==> src/rtl/ace_pkg.sv <==
// Shared ACE snoop types: channel structs, ACSNOOP encodings, CRRESP fields and
// the hit/miss response table used by the snoop responder.
package ace_pkg;

  localparam int unsigned AddrWidth = 32;
  localparam int unsigned DataWidth = 64;

  typedef logic [AddrWidth-1:0] addr_t;
  typedef logic [DataWidth-1:0] data_t;

  typedef logic [3:0] acsnoop_t;

  localparam acsnoop_t ACS_READ_ONCE       = 4'b0000;
  localparam acsnoop_t ACS_READ_SHARED     = 4'b0001;
  localparam acsnoop_t ACS_READ_CLEAN      = 4'b0010;
  localparam acsnoop_t ACS_READ_NSD        = 4'b0011;
  localparam acsnoop_t ACS_READ_UNIQUE     = 4'b0111;
  localparam acsnoop_t ACS_CLEAN_SHARED    = 4'b1000;
  localparam acsnoop_t ACS_CLEAN_INVALID   = 4'b1001;
  localparam acsnoop_t ACS_MAKE_INVALID    = 4'b1101;

  // Bit 0 is DataTransfer, bit 4 is WasUnique.
  typedef struct packed {
    logic was_unique;
    logic is_shared;
    logic pass_dirty;
    logic error;
    logic data_transfer;
  } crresp_t;

  typedef struct packed {
    addr_t    addr;
    acsnoop_t snoop;
    logic [2:0] prot;
  } ac_chan_t;

  typedef struct packed {
    data_t data;
    logic  last;
  } cd_chan_t;

  typedef struct packed {
    logic     ac_valid;
    ac_chan_t ac;
    logic     cr_ready;
    logic     cd_ready;
  } snoop_req_t;

  typedef struct packed {
    logic     ac_ready;
    logic     cr_valid;
    crresp_t  cr_resp;
    logic     cd_valid;
    cd_chan_t cd;
  } snoop_resp_t;

  typedef enum logic [2:0] {
    ST_IDLE,
    ST_LOOKUP,
    ST_CR,
    ST_CD,
    ST_UPDATE
  } snoop_state_e;

  typedef struct packed {
    crresp_t resp;
    logic    update;
    logic    invalidate;
    logic    clean;
  } snoop_decode_t;

  // A miss answers all-zero with no data and no state change.
  function automatic snoop_decode_t snoop_resp_decode(input acsnoop_t snoop,
                                                      input logic hit,
                                                      input logic dirty,
                                                      input logic shared);
    snoop_decode_t d;
    d = '0;
    if (hit) begin
      d.resp.was_unique = !shared;
      case (snoop)
        ACS_READ_ONCE: begin
          d.resp.data_transfer = 1'b1;
          d.resp.is_shared     = 1'b1;
        end
        ACS_READ_CLEAN, ACS_READ_SHARED, ACS_READ_NSD: begin
          d.resp.data_transfer = 1'b1;
          d.resp.pass_dirty    = dirty;
          d.resp.is_shared     = 1'b1;
          d.clean              = dirty;
        end
        ACS_READ_UNIQUE: begin
          d.resp.data_transfer = 1'b1;
          d.resp.pass_dirty    = dirty;
          d.invalidate         = 1'b1;
        end
        ACS_CLEAN_INVALID: begin
          d.resp.data_transfer = dirty;
          d.resp.pass_dirty    = dirty;
          d.invalidate         = 1'b1;
        end
        ACS_CLEAN_SHARED: begin
          d.resp.data_transfer = dirty;
          d.resp.pass_dirty    = dirty;
          d.resp.is_shared     = 1'b1;
          d.clean              = dirty;
        end
        ACS_MAKE_INVALID: begin
          d.invalidate = 1'b1;
        end
        default: begin
          d.resp.error = 1'b1;
        end
      endcase
    end
    d.update = d.invalidate | d.clean;
    return d;
  endfunction

endpackage

==> src/rtl/ace_snoop_responder.sv <==
// ACE snoop responder: accepts one AC snoop at a time, looks up the cache tag,
// answers on CR, streams the line on CD when required and updates line state.
module ace_snoop_responder
  import ace_pkg::*;
#(
  parameter type         addr_t       = ace_pkg::addr_t,
  parameter type         data_t       = ace_pkg::data_t,
  parameter type         snoop_req_t  = ace_pkg::snoop_req_t,
  parameter type         snoop_resp_t = ace_pkg::snoop_resp_t,
  parameter int unsigned AXLEN        = 0,
  localparam int unsigned BeatW       = (AXLEN > 0) ? $clog2(AXLEN + 1) : 1
) (
  input  logic             clk_i,
  input  logic             rst_ni,
  input  snoop_req_t       snoop_req_i,
  output snoop_resp_t      snoop_resp_o,
  output logic             lookup_valid_o,
  output addr_t            lookup_addr_o,
  input  logic             lookup_ready_i,
  input  logic             hit_i,
  input  logic             dirty_i,
  input  logic             shared_i,
  output logic             rd_valid_o,
  output logic [BeatW-1:0] rd_beat_o,
  input  logic             rd_ready_i,
  input  data_t            rd_data_i,
  output logic             upd_valid_o,
  output logic             upd_invalidate_o,
  output logic             upd_clean_o,
  input  logic             upd_ready_i,
  output snoop_state_e     state_o
);

  // Every channel transfers on the cycle where valid and ready are both high;
  // a valid, once raised, holds its payload stable until that cycle.

  snoop_state_e     state_q, state_d;
  addr_t            addr_q;
  acsnoop_t         snoop_q;
  crresp_t          cr_resp_q;
  logic             upd_req_q, upd_inv_q, upd_clean_q;
  data_t            cd_data_q;
  logic             cd_full_q;
  logic [BeatW-1:0] beat_q;
  snoop_decode_t    dec;

  logic ac_hs, lk_hs, cr_hs, rd_hs, cd_hs, up_hs, beat_last;
  logic unused_prot;

  assign unused_prot = ^snoop_req_i.ac.prot;

  assign dec = snoop_resp_decode(snoop_q, hit_i, dirty_i, shared_i);

  assign beat_last = (beat_q == BeatW'(AXLEN));
  assign ac_hs = (state_q == ST_IDLE)   && snoop_req_i.ac_valid;
  assign lk_hs = (state_q == ST_LOOKUP) && lookup_ready_i;
  assign cr_hs = (state_q == ST_CR)     && snoop_req_i.cr_ready;
  assign rd_hs = (state_q == ST_CD)     && !cd_full_q && rd_ready_i;
  assign cd_hs = (state_q == ST_CD)     && cd_full_q && snoop_req_i.cd_ready;
  assign up_hs = (state_q == ST_UPDATE) && upd_ready_i;

  always_ff @(posedge clk_i or negedge rst_ni) begin
    if (!rst_ni) begin
      state_q <= ST_IDLE;
    end else begin
      state_q <= state_d;
    end
  end

  always_comb begin
    state_d = state_q;
    case (state_q)
      ST_IDLE:   if (ac_hs) state_d = ST_LOOKUP;
      ST_LOOKUP: if (lk_hs) state_d = ST_CR;
      ST_CR: begin
        if (cr_hs) begin
          if (cr_resp_q.data_transfer) state_d = ST_CD;
          else if (upd_req_q)          state_d = ST_UPDATE;
          else                         state_d = ST_IDLE;
        end
      end
      ST_CD: begin
        if (cd_hs && beat_last) state_d = upd_req_q ? ST_UPDATE : ST_IDLE;
      end
      ST_UPDATE: if (up_hs) state_d = ST_IDLE;
      default:   state_d = ST_IDLE;
    endcase
  end

  // Response and update flags are frozen at lookup so later hit/dirty changes
  // on the cache side cannot disturb a CR that is already being offered.
  always_ff @(posedge clk_i or negedge rst_ni) begin
    if (!rst_ni) begin
      addr_q      <= '0;
      snoop_q     <= '0;
      cr_resp_q   <= '0;
      upd_req_q   <= 1'b0;
      upd_inv_q   <= 1'b0;
      upd_clean_q <= 1'b0;
      cd_data_q   <= '0;
      cd_full_q   <= 1'b0;
      beat_q      <= '0;
    end else begin
      if (ac_hs) begin
        addr_q  <= snoop_req_i.ac.addr;
        snoop_q <= snoop_req_i.ac.snoop;
      end
      if (lk_hs) begin
        cr_resp_q   <= dec.resp;
        upd_req_q   <= dec.update;
        upd_inv_q   <= dec.invalidate;
        upd_clean_q <= dec.clean;
      end
      if (rd_hs) begin
        cd_data_q <= rd_data_i;
        cd_full_q <= 1'b1;
      end
      if (cd_hs) begin
        cd_full_q <= 1'b0;
        beat_q    <= beat_last ? '0 : beat_q + BeatW'(1);
      end
    end
  end

  always_comb begin
    snoop_resp_o          = '0;
    snoop_resp_o.ac_ready = (state_q == ST_IDLE);
    snoop_resp_o.cr_valid = (state_q == ST_CR);
    snoop_resp_o.cr_resp  = cr_resp_q;
    snoop_resp_o.cd_valid = (state_q == ST_CD) && cd_full_q;
    snoop_resp_o.cd.data  = cd_data_q;
    snoop_resp_o.cd.last  = cd_full_q && beat_last;
  end

  assign lookup_valid_o   = (state_q == ST_LOOKUP);
  assign lookup_addr_o    = addr_q;
  assign rd_valid_o       = (state_q == ST_CD) && !cd_full_q;
  assign rd_beat_o        = beat_q;
  assign upd_valid_o      = (state_q == ST_UPDATE);
  assign upd_invalidate_o = upd_inv_q;
  assign upd_clean_o      = upd_clean_q;
  assign state_o          = state_q;

endmodule

==> config.mk <==
export PLATFORM = ihp-sg13g2
export DESIGN_NAME = ace_snoop_responder
export DESIGN_NICKNAME = d
export VERILOG_FILES = /design/src/rtl/ace_pkg.sv /design/src/rtl/ace_snoop_responder.sv
export SDC_FILE = /design/constraint.sdc
export NUM_CORES = 1
export LEC_CHECK = 0
export ABC_AREA = 1
export BUFFER_PORTS_ARGS = -buffer_cell sg13g2_buf_2
export CAP_MARGIN = 0
export CORE_AREA = 30 30 197 200
export CTS_CLUSTER_DIAMETER = 40
export DETAILED_ROUTE_END_ITERATION = 7
export DIE_AREA = 0 0 227 230
export GPL_ROUTABILITY_DRIVEN = 0
export SLEW_MARGIN = 20
export SYNTH_ARGS = -nofsm -noshare
export SYNTH_HDL_FRONTEND = slang
export SYNTH_SLANG_ARGS = --single-unit
==> constraint.sdc <==
create_clock -name clk_i -period 1.2 [get_ports clk_i]
set_input_delay 0 -clock clk_i [delete_from_list [all_inputs] [get_ports clk_i]]
set_output_delay 0 -clock clk_i [all_outputs]
set_load 0.005 [all_outputs]
# Word-level counts from Yosys, hierarchy flattened
# Index checks and enable logic that the tools add are counted.
dict set report word_totals {
  reg_bits 113
  elab_cells 75
}
dict set report op_classes {
  mux 19
  n_bitwise 2
  eq_ne 16
  n_addsub 1
  reduce_logical 23
}
# operator n
set op_table {}
lappend op_table {{two-way mux 3 bit} 7}
lappend op_table {{one-hot mux 3 bit (5 select lines)} 1}
lappend op_table {{== test 4 bit (second input constant)} 3}
lappend op_table {{logical AND 1 bit} 10}
lappend op_table {{inequality test 2 x 1 -> 1 bit (second input constant)} 5}
lappend op_table {{OR reduction 5 bit} 2}
lappend op_table {{== test 4 x 2 -> 1 bit (second input constant)} 2}
lappend op_table {{two-way mux 1 bit} 8}
lappend op_table {{OR reduction 8 bit} 1}
lappend op_table {{== test 3 x 2 -> 1 bit (second input constant)} 2}
lappend op_table {{OR reduction 6 bit} 1}
lappend op_table {{two-way mux 5 bit} 1}
lappend op_table {{AND reduction 5 bit} 1}
lappend op_table {{== test 4 x 1 -> 1 bit (second input constant)} 1}
lappend op_table {{== test 4 x 3 -> 1 bit (second input constant)} 1}
lappend op_table {{zero test 4 bit} 1}
lappend op_table {{OR reduction 4 bit} 1}
lappend op_table {{== test 3 x 1 -> 1 bit (second input constant)} 1}
lappend op_table {{== test 3 bit (second input constant)} 1}
lappend op_table {{zero test 3 bit} 1}
lappend op_table {{OR reduction 3 bit} 1}
lappend op_table {{zero test 1 bit} 2}
lappend op_table {{two-way mux 2 bit} 1}
lappend op_table {{one-hot mux 1 bit (2 select lines)} 1}
lappend op_table {{5 further kinds} 5}

# Logic depth before layout (Yosys ltp)
# Gate-level depths: netlist of the first run.
dict set report depth {
  depth_word 6
  ltp_mapped 8
}

# Worst setup path before layout of the first run
# No wires, ideal clock.
dict set report synth_timing {
  path_type {register to register}
  from {register state_q[1] (netlist: state_o[1])}
  to {register cd_data_q[0]}
  arrival_time_ps 894
  setup_ps 118
  period_less_slack_ps 1012
  path_slack_ps 188
  path_stages_with_launch 9
  cell_sequence {dfrbpq_1 > inv_1 > nor2_2 > nand2_2 > nor2_2 > nand2_2 > buf_8 > buf_8 > mux2_1}
}
dict set report synth_between {
  elab_chain_len 3
}
# item line_no
set synth_rtl {}
lappend synth_rtl {{from (decl)} ace_snoop_responder.sv:37} ;# snoop_state_e state_q, state_d;
lappend synth_rtl {{from (signal assigned)} ace_snoop_responder.sv:66} ;# state_q <= state_d;
lappend synth_rtl {{== test 3 x 2 -> 1 bit} n/a}
lappend synth_rtl {{logical AND 1 bit} n/a}
lappend synth_rtl {{named net rd_valid_o} ace_snoop_responder.sv:23} ;# output logic rd_valid_o,
lappend synth_rtl {{logical AND 1 bit} ace_snoop_responder.sv:58} ;# assign rd_hs = (state_q == ST_CD) && !cd_full_q && rd_ready_i;
lappend synth_rtl {{to (signal assigned)} ace_snoop_responder.sv:115} ;# cd_data_q <= rd_data_i;
lappend synth_rtl {{to (decl)} ace_snoop_responder.sv:42} ;# data_t cd_data_q;
# The timed path passes the listed nets, and every way through them passes these cells.
# A chain may end at the register's enable or synchronous reset.

# Worst setup path after layout of the first run
dict set report layout_timing {
  from {register state_q[1] (netlist: state_o[1])}
  to {register cd_data_q[62]}
}
dict set report layout_between {
  elab_chain_len 3
}
# item line_no
set layout_rtl {}
lappend layout_rtl {{== test 3 x 2 -> 1 bit} ace_snoop_responder.sv:58}
lappend layout_rtl {{logical AND 1 bit (2 in series)} ace_snoop_responder.sv:58}
# Every way passes these cells.

==> impl_metrics.json, run 1 <==
{
  "status": "finished with violations",
  "violations": "fanout limit",
  "fmax_mhz": 914,
  "io_buffers": 223,
  "vias_per_cell": 5.34,
  "finalSetupViolations": 0,
  "die_x_um": 227,
  "worstPathMaxFanout": 7,
  "cp-end-kind": "register",
  "core_area_sq_um": 27700,
  "hold_ws_ns": 0.0578,
  "dieArea_sq_um": 52200,
  "metal3_usage": 0.104,
  "fin_setup_tns_ns": 0,
  "vias": 3730,
  "grt_use_total": 0.0630,
  "synth-xor-area-share": 0,
  "nNetsFinal": 815,
  "postRouteAntennaNets": 0,
  "placed_area_sq_um": 10400,
  "rr_worst_depth": 8,
  "fanout_violations": 1,
  "syn_nets": 434,
  "layout_min_cycle_time_ns": 1.09,
  "drv_slew": 0,
  "synth_top_area_frac": 0.666,
  "synth_seq_cells": 112,
  "syn-cell-area_sq_um": 8240,
  "busiest_layer": "Metal2",
  "antenna_cells": 0,
  "crit_start": "state_o[1]",
  "worst-endpoint-arrival_ns": 1.27,
  "postSynthCellCount": 320,
  "cts_setup_buffers": 0,
  "cts_tree": "built",
  "cts.path.max_buffers": 2,
  "seq_area_frac_synth": 0.666,
  "initial_core_util": 0.297,
  "die_h_um": 230,
  "rsz0062_at_grt": "true",
  "grt.overflow.total": 0,
  "drive_above_1_share": 0.376,
  "fp-row-count": 44,
  "ir_drop_mv": 10.3,
  "wirelength_mm": 24.8,
  "cp.required_ns": 1.38,
  "antenna_found_initial": 0,
  "metal4_usage": 0.000767,
  "fin_crit_sh": 0.912,
  "drtIter0Drc": 150,
  "drc": 0,
  "final_hold_viol_count": 0,
  "worst_pin_slew_ns": 0.223,
  "metal3_length_mm": 11.3,
  "dp_hpwl_mm": 18.6,
  "path_clk_slew_ns": 0.03,
  "synthTopCellsByArea": "dfrbpq_1 (67%), mux2_1 (21%), nand2_1 (2.4%)",
  "synth-compound-area-share": 0.0174,
  "avgRoutedWirePerCell_um": 35.4,
  "critPathKind": "register to register",
  "dp_slack_ns": 0.0171,
  "io_pins": 228,
  "ys_types": 20,
  "ys_warn_count": 1,
  "yosys.area_share.simple": 0.0615,
  "powerDensity_nw_per_um2": 1170,
  "leakagePower_uw": 1.06,
  "syn_to_final_growth_pct": 57.0,
  "yosysTopAreaCell": "dfrbpq_1",
  "startpoint_type": "register",
  "insertion_delay_ns": 0.30,
  "reg2reg_from": "state_o[1]",
  "maxCapViolCount": 0,
  "first_global_vias": 4207,
  "drt-pass1-iter-count": 4,
  "htree_levels": 4,
  "grt_pass1_wl_mm": 34.8,
  "grt_start_max_net_pins": 17,
  "worst_clock_skew_ns": 0.00261,
  "avgSynthCellArea_sq_um": 25.7,
  "nFillCells": 1477,
  "wl_metal4_um": 308,
  "metal2_length_mm": 13.2,
  "layout_setup_ws_ns": 0.106,
  "slew_headroom": 0.911,
  "cts-root-buf": "buf_8",
  "cts.sinks": 112,
  "stdcell_area_sq_um": 12900,
  "hold_path.class": "primary input to asynchronous set/reset pin",
  "grtUsagemetal2": 0.153,
  "cts_buffers": 17,
  "synth_mux_area_frac": 0.212,
  "taps": 0,
  "synth_comb_area_leader": "multiplexers"
}
-- metrics by stage --
step,util,cells,power [uW]
2_1_floorplan,-,320,9740
3_3_place_gp,0.376,576,11800
3_5_place_dp,0.376,576,11900
4_1_cts,0.465,699,15200
5_1_grt,0.467,699,15800
6_report,0.467,699,15100
-- per-layer routing --
metal	vias to the layer above	part of all wire
Metal5	-	0
Metal4	0	0.012
Metal3	36	0.46
Metal2	1760	0.53
Metal1	1934	-
-- sequential cells by signal, indices dropped and copies added (netlist names) --
register          cells
cd_full_q             1
upd_req_q             1
cd_data_q            64
snoop_resp_o          5
snoop_q               4
upd_invalidate_o      1
state_o               3
upd_clean_o           1
lookup_addr_o        32
-- final cells by class --
class                           instances  area, sq um  area share
Sequential cell                       112         5490       0.424
Inverter                               20          109     0.00842
Timing Repair Buffer                  376         4190       0.324
Clock buffer                           17          749      0.0580
Tie cell                                1         7.26    0.000561
Multi-Input combinational cell        173         2390       0.185
-- synthesized netlist by cell type --
master / n
nor2_1: 10
nand2_1: 27
buf_8: 7
nor2_2: 3
buf_2: 2
nand2b_1: 1
nand3_1: 14
nor2b_1: 1
inv_1: 20
buf_4: 3
o21ai_1: 8
nand4_1: 1
nor3_1: 3
a21o_1: 2
a21oi_1: 5
mux2_1: 96
buf_1: 2
tielo: 1
dfrbpq_1: 112
nand2_2: 2
-- cells in the final DEF (no fill, tap or decap), types with 10 or more instances in the layout --
cell type	Yosys	final
buf_1	2	29
buf_16	0	16
buf_2	2	232
dfrbpq_1	112	112
dlygate4sd3_1	0	106
inv_1	20	20
mux2_1	96	96
nand2_1	27	27
nand3_1	14	14
nor2_1	10	10
-- cell families (layout without fill, tap and decap cells) --
group,Yosys count,count (layout)
buf+inv,34,413
other cells,1,1
compound gates,15,15
simple gates,62,62
flops,112,112
mux,96,96
-- repair_timing --
| action | 4_1_cts | 5_1_grt |
|---|---|---|
| hold buffers | 106 | 0 |
| gates resized for setup | 1 | 10 |
| hold endpoints to repair | 106 | 0 |
| setup endpoints to repair | 1 | 44 |
| pin swaps | 0 | 0 |
-- worst max-delay path, cell delays in order, from the launching register on --
cell	delay (ns)
dfrbpq_1	0.21
inv_1	0.05
nor2_2	0.06
nand2_2	0.08
nor2_2	0.07
nand2_2	0.10
buf_8	0.12
buf_2	0.12
mux2_1	0.15
-- final timing paths --
path / to / slack [ns]
worst max register to register: cd_data_q[62] / 0.11
worst max-delay path: cd_data_q[62] / 0.11
max in group asynchronous: cd_data_q[24] / 0.75
worst min-delay path: lookup_addr_o[19] / 0.06
min in group clk_i: cd_full_q / 0.06
worst min register to register: snoop_resp_o[70] / 0.31
-- where the power goes --
group / switching, uW / internal (uW)
clock: 1050 / 2000
combinational: 1570 / 2330
sequential: 656 / 7510
No activity file was read; power rests on OpenSTA's default activity.
==> inputs of run 2 (changes only) <==
--- a/config.mk
+++ b/config.mk
@@ -6,13 +6,17 @@
 export NUM_CORES = 1
 export LEC_CHECK = 0
 export ABC_AREA = 1
-export BUFFER_PORTS_ARGS = -buffer_cell sg13g2_buf_2
 export CAP_MARGIN = 0
+export CELL_PAD_IN_SITES_DETAIL_PLACEMENT = 0
+export CELL_PAD_IN_SITES_GLOBAL_PLACEMENT = 2
 export CORE_AREA = 30 30 197 200
 export CTS_CLUSTER_DIAMETER = 40
 export DETAILED_ROUTE_END_ITERATION = 7
 export DIE_AREA = 0 0 227 230
+export DONT_BUFFER_PORTS = 1
 export GPL_ROUTABILITY_DRIVEN = 0
+export PLACE_DENSITY_LB_ADDON = 0.1
+export SKIP_LAST_GASP = 1
 export SLEW_MARGIN = 20
 export SYNTH_ARGS = -nofsm -noshare
 export SYNTH_HDL_FRONTEND = slang
==> run 2 against run 1 <==
Against the previous run:
- the flow finishes with violations (hold timing, fanout limit)
- sequential share of layout area up 8.2 points
- register-to-register slack worse by 0.02 ns
- clock-buffer cell count unchanged
- critical path depth unchanged
- clock skew up 0.012 ns
- final area down 16%
- power down 8.6%
- first-iteration DRC count down 41%
- non-clock buffer count down 233
- sequential power up 4.8%
- global-route usage down 1.0 points
- worst hold slack worse by 0.26 ns
- critical path type unchanged
- highest routed layer unchanged
==> impl_metrics.json, run 2 (synthesis results as in run 1) <==
{
  "worst_pin_slew_ns": 0.211,
  "max_stage_delay_ns": 0.22,
  "path_clk_slew_ns": 0.03,
  "leakagePower_uw": 1.16,
  "cts-root-buf": "buf_8",
  "drt-pass1-iter-count": 3,
  "rsz0062_at_grt": "false",
  "hold_path.class": "primary input to asynchronous set/reset pin",
  "die_x_um": 227,
  "final_hold_viol_count": 115,
  "hold_ws_ns": -0.199,
  "grt_pass1_wl_mm": 28.8,
  "fp-row-count": 44,
  "final_cell_mix": "dfrbpq_1 (111), dlygate4sd3_1 (108), mux2_1 (96)",
  "initial_core_util": 0.297,
  "critPathKind": "register to register",
  "fanout_violations": 1,
  "drc": 0,
  "dp.cells": 341,
  "avgRoutedWirePerCell_um": 45.0,
  "cts.path.max_buffers": 2,
  "ir_drop_mv": 8.95,
  "power_frac_comb": 0.161,
  "io_buffers": 0,
  "syn_to_final_growth_pct": 31.5,
  "grt_use_total": 0.0529,
  "drtIter0Drc": 88,
  "drv_slew": 0,
  "p_clk_frac": 0.220,
  "crit_buf_inv": 3,
  "fmax_mhz": 899,
  "top_register": "cd_data_q",
  "fin_cells": 466,
  "insertion_delay_ns": 0.31,
  "fin_total_pwr_uw": 13800,
  "cpMaxStageDelayCell": "dfrbpq_2",
  "htree_levels": 4,
  "worstPathMaxFanout": 8,
  "postRouteAntennaNets": 0,
  "antenna_found_initial": 0,
  "core_area_sq_um": 27700,
  "wirelength_mm": 21.0,
  "io_pins": 228,
  "maxCapViolCount": 0,
  "vias": 2856,
  "grt.overflow.total": 0,
  "grt_start_max_net_pins": 113,
  "cts.sinks": 112,
  "taps": 0,
  "switching_power_uw": 2860,
  "cts_tree": "built",
  "die_h_um": 230,
  "path_delay_family": "buffers and inverters",
  "slew_headroom": 0.916,
  "first_global_vias": 3248,
  "status": "finished with violations",
  "swShare": 0.207,
  "cp.required_ns": 1.38,
  "powerDensity_nw_per_um2": 1280,
  "cts_setup_buffers": 0,
  "dieArea_sq_um": 52200,
  "pwr-share-seq": 0.619,
  "layout_min_cycle_time_ns": 1.11,
  "crit_chain": "inv_1, nor2_2, nand2_2, nor2_2, nand2_2, buf_4, buf_1, mux2_1",
  "fin_crit_sh": 0.927,
  "vias_per_cell": 6.13,
  "largest_register_ffs": 64,
  "worst_clock_skew_ns": 0.0150,
  "finalSetupViolations": 0,
  "startpoint_type": "register",
  "nNetsFinal": 582,
  "dp_hpwl_mm": 16.2,
  "worst-endpoint-arrival_ns": 1.30,
  "cts_buffers": 17,
  "drive_above_1_share": 0.0794,
  "cp-end-kind": "register",
  "violations": "hold timing, fanout limit",
  "internal_power_uw": 11000,
  "final_common_cell": "dfrbpq_1",
  "antenna_cells": 0,
  "fin_setup_tns_ns": 0
}
[run 2: cell types whose count changed in the layout (fill, tap and decap cells not counted), moves of 2 or more]
cell,delta
buf_4,-4
buf_1,-6
buf_2,-225
dlygate4sd3_1,+2
[run 2: power groups by stage]
stage | Combinational [uW] | Sequential [uW] | Clock (uW)
CTS | 2210 | 8670 | 3130
finish | 2220 | 8550 | 3040
floorplan | 1660 | 8080 | 0
detailed placement | 2010 | 8680 | 0
global placement | 1950 | 8780 | 0
global route | 2450 | 8800 | 3260
[run 2: worst register-to-register path: cells and delay by family (launching register included)]
| family | cells | stage delay, ns |
|---|---|---|
| simple gates | 4 | 0.31 |
| flops | 1 | 0.22 |
| buf+inv | 3 | 0.31 |
| mux | 1 | 0.16 |
[run 2: final cells by class]
cell class | instances | area [sq um]
inverter | 20 | 109
tie | 1 | 7.26
multi-input combinational | 173 | 2400
timing repair buffer | 143 | 2080
clock buffer | 17 | 749
sequential | 112 | 5490
fill | 1587 | 16900
[run 2: what timing repair did]
action | CTS | global route
resized for setup | 0 | 4
hold buffers | 101 | 7
setup endpoints to repair | 0 | 29
endpoints found under the hold margin | 210 | 85
[run 2: final timing paths]
check / cells past startpoint / slack (ns) / from / to
max in group asynchronous: 0 / 1.30 / rst_ni / state_o[0]
worst min-delay path: 0 / -0.20 / rst_ni / lookup_addr_o[27]
worst max register to register: 8 / 0.09 / state_o[1] / cd_data_q[44]
worst max-delay path: 8 / 0.09 / state_o[1] / cd_data_q[44]
min in group clk_i: 3 / -0.01 / snoop_req_i[0] / state_o[0]
worst min register to register: 2 / 0.31 / snoop_resp_o[70] / snoop_resp_o[70]
[run 2: routing by layer]
metal	wire length [um]	track usage	vias to the layer above
Metal1	-	-	1471
Metal2	10500	0.117	1381
Metal3	10500	0.0964	4
Metal4	5	0	0
Metal5	0	0	-
[run 2: stage by stage]
step	util	setup slack, ns	instance area, sq um
after floorplan	-	0.188	8240
after global placement	0.300	0.0533	8300
after detailed placement	0.300	0.0201	8300
after CTS	0.386	0.0200	10700
after global routing	0.391	0.00130	10800
final	0.391	0.0873	10800
